[src/rtl/ntsc_timing_gen_if.sv]
// Pixel-request and DAC output bundle of the NTSC timing generator.
`timescale 1ns/1ps
interface ntsc_timing_gen_if;
  logic       px_req;
  logic [9:0] px_x;
  logic [8:0] px_y;
  logic [3:0] px_luma;
  logic [3:0] dac;
  logic       line_start;
  logic       frame_start;

  modport master (
    output px_req, px_x, px_y, dac, line_start, frame_start,
    input  px_luma
  );

  modport slave (
    input  px_req, px_x, px_y, dac, line_start, frame_start,
    output px_luma
  );
endinterface

[src/rtl/ntsc_timing_gen.sv]
// Composite NTSC 240p timing generator: pixel/line counters, upstream luma
// request and 4-bit DAC level encoding with a fixed 3-cycle output pipeline.
//
// h_state | meaning
// SYNC    | horizontal sync tip
// BACK    | back porch (blank)
// ACTIVE  | active video columns
// FRONT   | front porch (blank)
//
// v_state | meaning
// ACTIVE  | visible lines, pixels requested
// FRONT   | blank lines before vsync
// VSYNC   | broad-pulse (inverted) sync lines
// BACK    | blank lines after vsync
`timescale 1ns/1ps
module ntsc_timing_gen #(
  parameter int         H_SYNC    = 75,
  parameter int         H_BACK    = 75,
  parameter int         H_ACTIVE  = 842,
  parameter int         H_FRONT   = 24,
  parameter int         V_ACTIVE  = 240,
  parameter int         V_FRONT   = 3,
  parameter int         V_SYNC    = 3,
  parameter int         V_BACK    = 16,
  parameter logic [3:0] LVL_SYNC  = 4'd0,
  parameter logic [3:0] LVL_BLANK = 4'd5
) (
  input  logic clk,
  input  logic NRST,
  ntsc_timing_gen_if.master vid
);

  localparam int H_TOTAL = H_SYNC + H_BACK + H_ACTIVE + H_FRONT;
  localparam int V_TOTAL = V_ACTIVE + V_FRONT + V_SYNC + V_BACK;

  localparam logic [9:0] H_SYNC_LAST  = 10'(H_SYNC - 1);
  localparam logic [9:0] H_BACK_LAST  = 10'(H_SYNC + H_BACK - 1);
  localparam logic [9:0] H_ACT_START  = 10'(H_SYNC + H_BACK);
  localparam logic [9:0] H_ACT_LAST   = 10'(H_SYNC + H_BACK + H_ACTIVE - 1);
  localparam logic [9:0] H_LAST       = 10'(H_TOTAL - 1);
  localparam logic [9:0] H_BROAD_END  = 10'(H_TOTAL - H_SYNC);

  localparam logic [8:0] V_ACT_LAST   = 9'(V_ACTIVE - 1);
  localparam logic [8:0] V_FRONT_LAST = 9'(V_ACTIVE + V_FRONT - 1);
  localparam logic [8:0] V_SYNC_LAST  = 9'(V_ACTIVE + V_FRONT + V_SYNC - 1);
  localparam logic [8:0] V_LAST       = 9'(V_TOTAL - 1);

  typedef enum logic [1:0] {HS_SYNC, HS_BACK, HS_ACTIVE, HS_FRONT} h_state_t;
  typedef enum logic [1:0] {VS_ACTIVE, VS_FRONT, VS_SYNC, VS_BACK} v_state_t;

  h_state_t   h_state, h_state_nxt;
  v_state_t   v_state, v_state_nxt;
  logic [9:0] h_cnt, h_cnt_nxt;
  logic [8:0] v_cnt, v_cnt_nxt;
  logic       h_last, v_last;
  logic       req, lvl_sync;

  logic       s1_sync, s1_video, s1_line, s1_frame;
  logic       s2_sync, s2_video, s2_line, s2_frame;
  logic [3:0] luma_clamped;

  always_ff @(posedge clk or negedge NRST) begin
    if (!NRST) begin
      h_cnt   <= '0;
      v_cnt   <= '0;
      h_state <= HS_SYNC;
      v_state <= VS_ACTIVE;
    end else begin
      h_cnt   <= h_cnt_nxt;
      v_cnt   <= v_cnt_nxt;
      h_state <= h_state_nxt;
      v_state <= v_state_nxt;
    end
  end

  always_comb begin
    h_last      = (h_cnt == H_LAST);
    v_last      = (v_cnt == V_LAST);
    h_cnt_nxt   = h_last ? '0 : h_cnt + 10'd1;
    v_cnt_nxt   = v_cnt;
    h_state_nxt = h_state;
    v_state_nxt = v_state;

    if (h_last)
      v_cnt_nxt = v_last ? '0 : v_cnt + 9'd1;

    case (h_state)
      HS_SYNC:   if (h_cnt == H_SYNC_LAST) h_state_nxt = HS_BACK;
      HS_BACK:   if (h_cnt == H_BACK_LAST) h_state_nxt = HS_ACTIVE;
      HS_ACTIVE: if (h_cnt == H_ACT_LAST)  h_state_nxt = HS_FRONT;
      HS_FRONT:  if (h_last)               h_state_nxt = HS_SYNC;
      default:                             h_state_nxt = HS_SYNC;
    endcase

    if (h_last) begin
      case (v_state)
        VS_ACTIVE: if (v_cnt == V_ACT_LAST)   v_state_nxt = VS_FRONT;
        VS_FRONT:  if (v_cnt == V_FRONT_LAST) v_state_nxt = VS_SYNC;
        VS_SYNC:   if (v_cnt == V_SYNC_LAST)  v_state_nxt = VS_BACK;
        VS_BACK:   if (v_last)                v_state_nxt = VS_ACTIVE;
        default:                              v_state_nxt = VS_ACTIVE;
      endcase
    end

    req = (h_state == HS_ACTIVE) && (v_state == VS_ACTIVE);
    // Broad pulses: sync level for all but the last H_SYNC clocks of the line.
    if (v_state == VS_SYNC)
      lvl_sync = (h_cnt < H_BROAD_END);
    else
      lvl_sync = (h_state == HS_SYNC);
  end

  always_comb begin
    luma_clamped = (vid.px_luma < LVL_BLANK) ? LVL_BLANK : vid.px_luma;
  end

  always_ff @(posedge clk or negedge NRST) begin
    if (!NRST) begin
      vid.px_req      <= 1'b0;
      vid.px_x        <= '0;
      vid.px_y        <= '0;
      s1_sync         <= 1'b0;
      s1_video        <= 1'b0;
      s1_line         <= 1'b0;
      s1_frame        <= 1'b0;
      s2_sync         <= 1'b0;
      s2_video        <= 1'b0;
      s2_line         <= 1'b0;
      s2_frame        <= 1'b0;
      vid.dac         <= LVL_BLANK;
      vid.line_start  <= 1'b0;
      vid.frame_start <= 1'b0;
    end else begin
      vid.px_req <= req;
      if (req) begin
        vid.px_x <= h_cnt - H_ACT_START;
        vid.px_y <= v_cnt;
      end
      s1_sync  <= lvl_sync;
      s1_video <= req;
      s1_line  <= (h_cnt == '0);
      s1_frame <= (h_cnt == '0) && (v_cnt == '0);

      s2_sync  <= s1_sync;
      s2_video <= s1_video;
      s2_line  <= s1_line;
      s2_frame <= s1_frame;

      // Luma for the stage-2 request is on the bus this cycle.
      if (s2_video)
        vid.dac <= luma_clamped;
      else if (s2_sync)
        vid.dac <= LVL_SYNC;
      else
        vid.dac <= LVL_BLANK;
      vid.line_start  <= s2_line;
      vid.frame_start <= s2_frame;
    end
  end

endmodule
[src/flat_wrapper.sv]
// flat-port wrapper written by rule: the top's interface ports become plain ports
module ntsc_timing_gen_flat 
#(
  parameter int         H_SYNC    = 75,
  parameter int         H_BACK    = 75,
  parameter int         H_ACTIVE  = 842,
  parameter int         H_FRONT   = 24,
  parameter int         V_ACTIVE  = 240,
  parameter int         V_FRONT   = 3,
  parameter int         V_SYNC    = 3,
  parameter int         V_BACK    = 16,
  parameter logic [3:0] LVL_SYNC  = 4'd0,
  parameter logic [3:0] LVL_BLANK = 4'd5
)
  (clk, NRST, vid_px_req, vid_px_x, vid_px_y, vid_dac, vid_line_start, vid_frame_start, vid_px_luma);
  ntsc_timing_gen_if vid_i ();
  input  logic clk;
  input  logic NRST;
  output wire logic [$bits(vid_i.px_req)-1:0] vid_px_req;
  output wire logic [$bits(vid_i.px_x)-1:0] vid_px_x;
  output wire logic [$bits(vid_i.px_y)-1:0] vid_px_y;
  output wire logic [$bits(vid_i.dac)-1:0] vid_dac;
  output wire logic [$bits(vid_i.line_start)-1:0] vid_line_start;
  output wire logic [$bits(vid_i.frame_start)-1:0] vid_frame_start;
  input wire logic [$bits(vid_i.px_luma)-1:0] vid_px_luma;
  assign vid_px_req = vid_i.px_req;
  assign vid_px_x = vid_i.px_x;
  assign vid_px_y = vid_i.px_y;
  assign vid_dac = vid_i.dac;
  assign vid_line_start = vid_i.line_start;
  assign vid_frame_start = vid_i.frame_start;
  assign vid_i.px_luma = vid_px_luma;
  ntsc_timing_gen #(.H_SYNC(H_SYNC), .H_BACK(H_BACK), .H_ACTIVE(H_ACTIVE), .H_FRONT(H_FRONT), .V_ACTIVE(V_ACTIVE), .V_FRONT(V_FRONT), .V_SYNC(V_SYNC), .V_BACK(V_BACK), .LVL_SYNC(LVL_SYNC), .LVL_BLANK(LVL_BLANK)) u_core (.clk(clk), .NRST(NRST), .vid(vid_i));
endmodule
[config.mk]
export PLATFORM = asap7
export DESIGN_NAME = ntsc_timing_gen_flat
export DESIGN_NICKNAME = d
export VERILOG_FILES = /design/src/rtl/ntsc_timing_gen_if.sv /design/src/rtl/ntsc_timing_gen.sv /design/src/flat_wrapper.sv
export SDC_FILE = /design/constraint.sdc
export NUM_CORES = 1
export LEC_CHECK = 0
export BUFFER_PORTS_ARGS = -buffer_cell BUFx2_ASAP7_75t_R
export CORE_AREA = 1 1 12.1 12.3
export CORNER = TC
export DETAILED_ROUTE_END_ITERATION = 6
export DIE_AREA = 0 0 13.1 13.3
export GPL_TIMING_DRIVEN = 0
export HOLD_SLACK_MARGIN = 10.0
export PLACE_DENSITY = 0.63
export SYNTH_ARGS = -nofsm -noshare
export SYNTH_HDL_FRONTEND = slang
export SYNTH_SLANG_ARGS = --single-unit
[constraint.sdc]
# times in ps, capacitances in fF
create_clock -name clk -period 346 [get_ports clk]
set_input_delay 0 -clock clk [delete_from_list [all_inputs] [get_ports clk]]
set_output_delay 0 -clock clk [all_outputs]
set_load 2 [all_outputs]
# [Word-level counts from Yosys, hierarchy flattened]
# Cells that the tools add are included.
[op_classes] n_reduce_logical=8 n_mux=16 order_cmp=2 add_sub_neg=3 n_eq_ne=22
[ops] op="$eq 9x8->1 const B" count=3
[ops] op="$eq 10x10->1 const B" count=2
[ops] op="$mux 2" count=8
[ops] op="$ne 2x1->1 const B" count=8
[ops] op="$pmux 2 s4" count=2
[ops] op="$add 10x1->10 const B" count=1
[ops] op="$eq 10x7->1 const B" count=1
[ops] op="$eq 10x8->1 const B" count=1
[ops] op="$logic_not 10->1" count=1
[ops] op="$lt 10x10->1 const B" count=1
[ops] op="$mux 10" count=1
[ops] op="$sub 10x8->10 const B" count=1
[ops] op="$add 9x1->9 const B" count=1
[ops] op="$eq 9x9->1 const B" count=1
[ops] op="$logic_not 9->1" count=1
[ops] op="$mux 9" count=1
[ops] op="$eq 2x2->1 const B" count=4
[ops] op="$mux 4" count=2
[ops] op="$reduce_and 5->1" count=1
[ops] op="$eq 2x1->1 const B" count=2
[ops] op="$logic_not 2->1" count=2
[ops] op="$lt 4x3->1 const B" count=1
[ops] op="$reduce_and 4->1" count=1
[ops] op="$mux 3" count=1
[ops] op="other kinds (2)" count=3
[word_totals] output_inout_bits=26 register_bits=56 in_bits=6

# [Longest topological paths before layout]
# Gate-level depths: netlist of the first run.
[depth] ltp_word=3 ltp_mapped=7 ltp_nobuf=5

# [Worst setup path before layout of the first run]
# OpenSTA, ideal clock, no wires.
[synth_path] path_type="flip-flop to flip-flop" start="register u_core.h_cnt[6]" end="register u_core.v_cnt[6]" synth_period_minus_slack_ps=292.8 setup_time_ps=19.0 path_buffers=2 required_time_ps=327.0 arrival_ps=273.8 path_stages_with_launch=7 path_slack_ps=53.2 cell_sequence="DFFASRHQNx1 BUFx6f OR4x1 OR5x1 BUFx6f OR3x1 XOR2x2"
[synth_between] elab_chain_len=1
[synth_lines] item="start: declaration" line_no="ntsc_timing_gen.sv:53" text="logic [9:0] h_cnt, h_cnt_nxt;"
[synth_lines] item="start signal: assignment" line_no="ntsc_timing_gen.sv:69" text="h_cnt <= h_cnt_nxt;"
[synth_lines] item="$eq 10x10->1" line_no="ntsc_timing_gen.sv:77" text="h_last = (h_cnt == H_LAST);"
[synth_lines] item="end signal: assignment" line_no="ntsc_timing_gen.sv:70" text="v_cnt <= v_cnt_nxt;"
[synth_lines] item="end: declaration" line_no="ntsc_timing_gen.sv:54" text="logic [8:0] v_cnt, v_cnt_nxt;"
# No other way between the ends.
# A chain may end at the register's enable or synchronous reset.

# [Final worst setup path of the first run]
# Same ends and word-level chain as after synthesis.

==> flow_summary.yaml, run 1 <==
timing:
  setup_viol: 0
  fin_skew_ps: 3.94
  rsz0062_at_grt: "no"
  slew_violations: 0
  fin_crit_sh_pct: 91.1
  worst_pin_slew_ps: 132
  worst_slew_margin_rel_pct: 58.6
  timing.setup.tns_ps: 0
  hold_viol_final: 0
  fmax_ghz: 3.17
  period_needed_ps: 315
  postLayoutSetupSlackWorst_ps: 30.9
synthesis:
  synthesis.area_um2: 42.2
  synth_cell_types: 36
  syn_inst: 280
  yosys_warnings: 1
  avgSynthCellArea_um2: 0.151
  synth_seq_cells: 56
  yosysSeqAreaShare_pct: 50.3
die:
  rows: 41
  core_um2: 123
  io_pins: 32
  dieHeight_um: 13.3
  die_area_um2: 174
  start_util_pct: 34.4
  die_w_um: 13.1
clock_network:
  cts_tree: "done"
  post_cts_resized: 0
  ctsHtreeMaxLevel: 2
  clock-root-buffer: "BUFx4"
  clk_pin_slew_worst_paths_ps: 32
  cts_buffers: 5
  clockBufferDepth: 2
  insertion_delay_ps: 61
  clock_sinks: 56
drt:
  drc: 0
  drt_iter0_drc: 79
  wire_per_inst_um: 1.56
  firstDrtPassIters: 4
  wl_m2_um: 291
  route.vias.total: 2837
  routed-wl-m3_um: 380
  via_per_inst: 5.95
  drt_wl_total_um: 745
  dr_wl_m4_um: 53
  ant_nets: 0
run:
  drv_cap: 0
power_and_ir_drop:
  powerDensity_nw_per_um2: 4200
  ir_drop_v: 0.00276
  p_leak_nw: 41.3
global_routing:
  track_usage_pct: 5.33
  globalRoute.totalOverflow: 0
  grt_pass1_wl_um: 1200
  grt_pass1_vias: 2554
  grt_start_max_net_pins: 31
placement:
  dp_cells: 448
  place_worst_setup_slack_ps: 35.3
  dp_hpwl_um: 514
  portBuffers: 31
  placed_area_um2: 49.2
  gp_congestion: 0.541
layout:
  nets: 400
  drive_gt1_share_pct: 34.7
  stdcell_count: 477
  synthToLayoutAreaGrowth_pct: 22.2
  post-route-util_pct: 42.1
  final_area_um2: 51.6
  n_antenna_cell: 0
worst_setup_path:
  cp.arrival_ps: 360
  crit_fanout: 10
  start_kind: "flip-flop"
  critPathRequiredTime_ps: 391
  end_kind: "flip-flop"
  crit_type: "reg -> reg"
min_path:
  min_path_type: "in -> reg"
outcome:
  outcome: "finished, final reports clean"
## cell usage after synthesis, drive strengths merged
master	n	share of area, %
DFFASRHQN	56	50
INV	44	4.6
NAND2	25	5.2
BUF	22	4.4
OA21	19	4.6
OR4	12	2.9
OAI21	11	3.0
OR3	10	2.1
AND3	8	1.7
OR2	8	1.7
OR5	8	2.2
AND2	7	1.5
OA211	6	1.7
XOR2	6	2.3
AO21	5	1.1
AOI21	5	1.4
XNOR2	5	1.9
NOR2	4	0.83
AND4	3	0.73
NAND3	3	1.1
NOR3	3	1.1
AO221	2	0.69
AND5	1	0.28
AO211	1	0.55
AO22	1	0.31
AOI211	1	0.41
AOI221	1	0.48
OA22	1	0.35
OA31	1	0.52
TIEHI	1	0.10
## cell type report
class / count / area (µm²)
clock buffers: 5 / 0.510
inverters: 44 / 1.94
tie cells: 56 / 2.45
clock inverters: 3 / 0.277
flip-flops and latches: 56 / 21.2
plain buffers: 22 / 1.87
well taps: 82 / 2.39
fillers: 599 / 71.0
repair buffers: 52 / 3.79
multi-input cells: 157 / 17.1
## state kept, by name, summed over array words and instances, names as in the netlist
register and count:
u_core.h_cnt 10, u_core.h_state 2, u_core.s1_frame 1, u_core.s1_line 1, u_core.s1_sync 1, u_core.s1_video 1
u_core.s2_frame 1, u_core.s2_line 1, u_core.s2_sync 1, u_core.s2_video 1, u_core.v_cnt 9, u_core.v_state 2
u_core.vid.dac 4, u_core.vid.frame_start 1, u_core.vid.line_start 1, u_core.vid.px_x 10, u_core.vid.px_y 9
## stage by stage
step,power [mW],hold slack [ps]
finish,0.217,16.1
floorplan,0.116,-26.7
global placement,0.121,28.5
detailed placement,0.121,28.6
CTS,0.219,15.0
global route,0.226,12.5
## worst paths after layout
check                                startpoint                 end  slack [ps]  depth (start not counted)
worst max-delay path            u_core.h_cnt[6]     u_core.v_cnt[6]          31                          6
worst max register to register  u_core.h_cnt[6]     u_core.v_cnt[6]          31                          6
min in group asynchronous                  NRST   u_core.vid.dac[2]          24                          7
max in group asynchronous                  NRST  u_core.vid.px_y[4]         231                          8
worst min-delay path             vid_px_luma[2]   u_core.vid.dac[2]          16                          5
worst min register to register  u_core.s1_frame     u_core.s2_frame          42                          1
## placed cells by master (no fill, tap or decap), types with 10 or more instances in the layout
cell and instances:
OR3x1 10, OR4x1 12, BUFx2 66, OAI21x1 11, OA21x2 19, TIEHIx1 56
INVx1 43, DFFASRHQNx1 56, NAND2x1 25
## critical path, cell delays in order (launching register included)
cell and delay (ps):
DFFASRHQNx1 65, BUFx6f 26, OR4x1 49, OR5x1 59, BUFx6f 28, OR3x1 35, XOR2x2 36
## where the power goes
group	internal (mW)	switching (mW)
Sequential	0.107	0
Combinational	0.00331	0.00959
Clock	0.0312	0.0652
## layer usage
layer	track usage, %	share of wire (%)
M7	0	0
M3	10.9	51
M4	1.59	7.1
M2	11.9	39
M5	1.73	2.6
M6	0	0
## cell families (layout without fill, tap and decap cells)
family | after synthesis | count (layout) | share of synthesized area [%]
flip-flops | 56 | 56 | 50.3
other | 1 | 56 | 0.104
AO/OA/AOI/OAI | 54 | 54 | 15.1
AND/OR/NAND/NOR | 92 | 92 | 21.3
buffers and inverters | 66 | 126 | 9.02
XOR/XNOR | 11 | 11 | 4.22
## what timing repair did
item / 4_1_cts / 5_1_grt
hold buffers: 21 / 0
hold endpoints to repair: 58 / 0
setup buffers: 0 / 0
Power figures use the tool's default switching activity.
==> inputs of run 2 (changes only) <==
--- a/config.mk
+++ b/config.mk
@@ -5,6 +5,7 @@
 export SDC_FILE = /design/constraint.sdc
 export NUM_CORES = 1
 export LEC_CHECK = 0
+export ABC_CLOCK_PERIOD_IN_PS = 310
 export BUFFER_PORTS_ARGS = -buffer_cell BUFx2_ASAP7_75t_R
 export CORE_AREA = 1 1 12.1 12.3
 export CORNER = TC
==> constraint.sdc (replaced) <==
# times in ps, capacitances in fF
create_clock -name clk -period 310 [get_ports clk]
set_input_delay 0 -clock clk [delete_from_list [all_inputs] [get_ports clk]]
set_output_delay 0 -clock clk [all_outputs]
set_load 2 [all_outputs]
==> run 2 against run 1 <==
  * Design area grew 1.1%
  * First-iteration DRC count shrank 16%
  * Clock power grew 12%
  * Final cell count grew 1.3%
  * Sequential power grew 12%
  * Routed wire length shrank 0.27%
  * Critical path type unchanged
  * Highest routed layer unchanged
==> flow_summary.yaml, run 2 (synthesis gave the netlist of run 1 again) <==
timing:
  worst_slew_margin_rel_pct: 58.1
  fin_crit_sh_pct: 99.0
  fmax_ghz: 3.26
  period_needed_ps: 307
  setup_viol: 0
  hold_viol_final: 0
  rsz0062_at_grt: "yes"
  slew_violations: 0
  fin_skew_ps: 4.18
  worst_pin_slew_ps: 134
power_and_ir_drop:
  finalPower_mw: 0.242
  ir_drop_v: 0.00308
  powerDensity_nw_per_um2: 4640
  p_leak_nw: 42.8
global_routing:
  grt_pass1_vias: 2560
  globalRoute.totalOverflow: 0
  grt_start_max_net_pins: 31
  track_usage_pct: 5.33
  grt_pass1_wl_um: 1200
layout:
  final_cell_mix: "66 x BUFx2, 56 x DFFASRHQNx1, 56 x TIEHIx1"
  nets: 406
  post-route-util_pct: 42.5
  layout_commonest_cell: "BUFx2"
  synthToLayoutAreaGrowth_pct: 23.6
  fillCellCount: 599
  top_regs: "u_core.h_cnt: 10 flops, u_core.vid.px_x: 10 flops"
  drive_gt1_share_pct: 35.7
  n_antenna_cell: 0
worst_setup_path:
  crit_type: "reg -> reg"
  crit_fanout: 4
  worstSetupStartpoint: "u_core.h_cnt[6]"
  start_kind: "flip-flop"
  critPathRequiredTime_ps: 355
  r2r-end: "u_core.v_cnt[7]"
  r2r_start: "u_core.h_cnt[6]"
  r2r_cells: 6
  reg2reg_setup_slack_ps: 3
  cp.arrival_ps: 352
  end_kind: "flip-flop"
clock_network:
  cts_tree: "done"
  clock-root-buffer: "BUFx4"
  insertion_delay_ps: 61
  clock_sinks: 56
  clockBufferDepth: 2
  clk_pin_slew_worst_paths_ps: 32
  ctsHtreeMaxLevel: 2
  cts_buffers: 5
min_path:
  min_to: "u_core.vid.dac[2]"
  min_path_type: "in -> reg"
  min_from: "vid_px_luma[2]"
  whs_path_depth: 5
outcome:
  outcome: "finished, final reports clean"
drt:
  wire_per_inst_um: 1.54
  drt_iter0_drc: 66
  drc: 0
  dr_wl_m4_um: 52
  routed-wl-m3_um: 375
  drt_wl_total_um: 743
  firstDrtPassIters: 4
  wl_m2_um: 293
  ant_nets: 0
  via_per_inst: 5.88
  route.vias.total: 2840
run:
  drv_cap: 0
die:
  die_area_um2: 174
  core_um2: 123
  rows: 41
  dieHeight_um: 13.3
  start_util_pct: 34.4
  io_pins: 32
  die_w_um: 13.1
placement:
  portBuffers: 31
  dp_hpwl_um: 514
  gp_congestion: 0.541
[run 2: report_power, final]
group          leakage (nW)  internal (mW)  switching [mW]
Sequential             8.20          0.120               0
Clock                 0.929         0.0349          0.0730
Combinational          33.6        0.00370          0.0107
[run 2: what timing repair did]
| item | in CTS | in global routing |
|---|---|---|
| hold buffers | 21 | 0 |
| endpoints found under the hold margin | 58 | 0 |
| pin swaps | 2 | 3 |
| gates resized for setup | 0 | 1 |
| setup endpoints to repair | 1 | 3 |
| setup buffers | 1 | 5 |
| gates cloned | 0 | 0 |
[run 2: worst max-delay path, stage by stage (launching register included)]
cell and delay (ps):
DFFASRHQNx1 65, BUFx6f 23, OR4x1 48, OR5x1 59, BUFx3 24, OR4x1 38, XOR2x2 34
[run 2: how the worst max path moves through the flow]
stage / end / depth (start not counted) / slack, ps
after CTS: u_core.v_cnt[6] / 5 / 0.1
final: u_core.v_cnt[7] / 6 / 3
after global routing: u_core.v_cnt[6] / 6 / -0.8
after global placement: u_core.v_cnt[6] / 6 / 1
after detailed placement: u_core.v_cnt[6] / 6 / -0.7
after floorplan: u_core.v_cnt[6] / 6 / 17
[run 2: metal layers]
layer | up-vias | share of wire [%] | GRT usage (%)
M2 | 1595 | 39 | 11.9
M5 | 0 | 2.7 | 1.73
M7 | - | 0 | 0
M4 | 27 | 7.0 | 1.59
M1 | 1107 | - | -
M3 | 111 | 50 | 10.9
M6 | 0 | 0 | 0
[run 2: area by class of cell]
cell class              count  area [µm²]  share of cell area (%)
clock inverters             3       0.277                   0.531
inverters                  44        1.94                    3.72
flip-flops and latches     56        21.2                    40.7
plain buffers              22        1.92                    3.69
clock buffers               5       0.510                   0.979
repair buffers             58        4.32                    8.28
multi-input cells         157        17.1                    32.8
well taps                  82        2.39                    4.59
tie cells                  56        2.45                    4.70
[run 2: stage by stage]
| stage | instance area (µm²) | setup TNS, ps | setup WS (ps) | hold WS (ps) | cells |
|---|---|---|---|---|---|
| 3_3_place_gp | 49.2 | 0 | 1.17 | 28.5 | 448 |
| 2_1_floorplan | 44.6 | 0 | 17.2 | -26.7 | 335 |
| 5_1_grt | 52.1 | -1.08 | -0.803 | 12.5 | 483 |
| 4_1_cts | 51.6 | 0 | 0.109 | 15.0 | 478 |
| 6_report | 52.1 | 0 | 3.07 | 16.2 | 483 |
| 3_5_place_dp | 49.2 | -0.742 | -0.742 | 28.6 | 448 |
==> inputs of run 3 (changes only) <==
--- a/config.mk
+++ b/config.mk
@@ -14,6 +14,7 @@
 export GPL_TIMING_DRIVEN = 0
 export HOLD_SLACK_MARGIN = 10.0
 export PLACE_DENSITY = 0.63
+export REMOVE_ABC_BUFFERS = 1
 export SYNTH_ARGS = -nofsm -noshare
 export SYNTH_HDL_FRONTEND = slang
 export SYNTH_SLANG_ARGS = --single-unit
==> run 3 against run 2 <==
  * Fmax up 0.39%
  * Flip-flop and latch count unchanged
  * Critical path depth down 2
  * Non-clock buffer count down 9
  * Core utilization down 0.30 points
  * Highest routed layer unchanged
==> flow_summary.yaml, run 3 (synthesis gave the netlist of run 1 again) <==
outcome:
  outcome: "finished, final reports clean"
worst_setup_path:
  crit_type: "reg -> reg"
  crit_fanout: 10
  r2r_start: "u_core.h_cnt[4]"
  critPathRequiredTime_ps: 355
  start_kind: "flip-flop"
  end_kind: "flip-flop"
  r2r-end: "u_core.v_cnt[7]"
  r2r_cells: 4
  reg2reg_setup_slack_ps: 4
  cp.arrival_ps: 351
layout:
  synthToLayoutAreaGrowth_pct: 22.7
  multi_input_area_um2: 17.2
  nets: 398
  seq_area_um2: 21.2
  fillCellCount: 600
  final_cell_mix: "56 x DFFASRHQNx1, 56 x TIEHIx1, 50 x BUFx2"
  top_regs: "u_core.h_cnt: 10 flops, u_core.vid.px_x: 10 flops"
  n_antenna_cell: 0
  drive_gt1_share_pct: 34.6
  final_area_um2: 51.8
drt:
  drc: 0
  via_per_inst: 6.03
  ant_nets: 0
  route.vias.total: 2865
  firstDrtPassIters: 4
  dr_wl_m4_um: 52
  routed-wl-m3_um: 384
  drt_wl_total_um: 736
  wl_m2_um: 276
  wire_per_inst_um: 1.55
  drt_iter0_drc: 56
placement:
  placed_area_um2: 47.4
  place_worst_setup_slack_ps: -87.0
  portBuffers: 31
  gp_congestion: 0.540
  dp_hpwl_um: 456
clock_network:
  cts_tree: "done"
  clock-root-buffer: "BUFx4"
  cts_buffers: 5
  insertion_delay_ps: 61
  clock_sinks: 56
  clockBufferDepth: 2
  ctsHtreeMaxLevel: 2
  clk_pin_slew_worst_paths_ps: 31
timing:
  fin_crit_sh_pct: 98.6
  fin_skew_ps: 4.71
  worst_pin_slew_ps: 144
  slew_violations: 0
  fmax_ghz: 3.27
  worst_slew_margin_rel_pct: 55.0
  timing.setup.tns_ps: 0
  period_needed_ps: 306
  fin_hold_ws_ps: 19.6
  rsz0062_at_grt: "no"
  setup_viol: 0
  hold_viol_final: 0
  postLayoutSetupSlackWorst_ps: 4.28
power_and_ir_drop:
  finalPower_mw: 0.249
  ir_drop_v: 0.00309
  p_leak_nw: 42.3
  powerDensity_nw_per_um2: 4810
min_path:
  whs_path_depth: 5
  min_to: "u_core.vid.dac[2]"
  min_from: "vid_px_luma[2]"
  min_path_type: "in -> reg"
die:
  dieHeight_um: 13.3
  die_area_um2: 174
  io_pins: 32
  die_w_um: 13.1
  rows: 41
  start_util_pct: 34.4
  core_um2: 123
global_routing:
  grt_pass1_vias: 2708
  grt_start_max_net_pins: 31
  globalRoute.totalOverflow: 0
  track_usage_pct: 5.36
  grt_pass1_wl_um: 1230
run:
  drv_cap: 0
==> run 3: cell count changes in the layout (fill, tap and decap cells not counted) <==
cell    change
BUFx10      +1
BUFx2      -16
BUFx3       +9
BUFx4f      -1
BUFx6f      -1
INVx2       -1
INVx5       +1
INVx6       -1
OR4x1       -1
OR4x2       +1
OR5x2       +1
==> run 3: worst max-delay path, cell delays in order (launching register included) <==
cell and delay (ps):
DFFASRHQNx1 77, OR3x1 47, OR5x2 82, OR4x1 47, XOR2x2 35
==> run 3: where the power goes <==
part | switching (mW) | leakage, nW | internal, mW
registers | 0 | 8.20 | 0.120
clock network | 0.0692 | 1.08 | 0.0459
logic | 0.0107 | 33.0 | 0.00339
total | 0.0799 | 42.3 | 0.169
==> run 3: final cells by class <==
cell class / instances / share of cell area [%]
tap: 82 / 4.62
clock buffer: 6 / 1.38
inverter: 44 / 3.83
sequential: 56 / 41.0
tie: 56 / 4.73
timing repair buffer: 71 / 10.8
multi-input combinational: 158 / 33.3
clock inverter: 2 / 0.310
==> run 3: worst max-delay path by stage <==
stage                     depth (start not counted)              start                 end
after floorplan                                   4    u_core.h_cnt[8]     u_core.v_cnt[7]
after global placement                            4    u_core.h_cnt[7]     u_core.v_cnt[7]
after detailed placement                          4    u_core.h_cnt[7]     u_core.v_cnt[7]
after CTS                                         4    u_core.h_cnt[3]     u_core.h_cnt[8]
after global routing                              4  u_core.v_state[0]  u_core.vid.px_y[6]
final                                             4    u_core.h_cnt[4]     u_core.v_cnt[7]
==> run 3: metrics by stage <==
stage	utilization, %	instances
after floorplan	-	313
after global placement	38.7	426
after detailed placement	38.7	426
after CTS	41.6	467
after global routing	42.2	475
final	42.2	475
==> run 3: repair_timing <==
item                       4_1_cts  5_1_grt
hold buffers                    19        0
cloned                           1        0
hold endpoints to repair        58        0
setup buffers                   13        8
resized for setup                4        1
pin swaps                        1        0
setup endpoints to repair       36       11
==> run 3: metal layers <==
layer	vias to the layer above	share of wire, %	GRT usage, %
M1	1095	-	-
M2	1621	38	11.5
M3	119	52	11.3
M4	30	7.1	1.59
M5	0	3.1	1.91
M6	0	0	0
M7	-	0	0
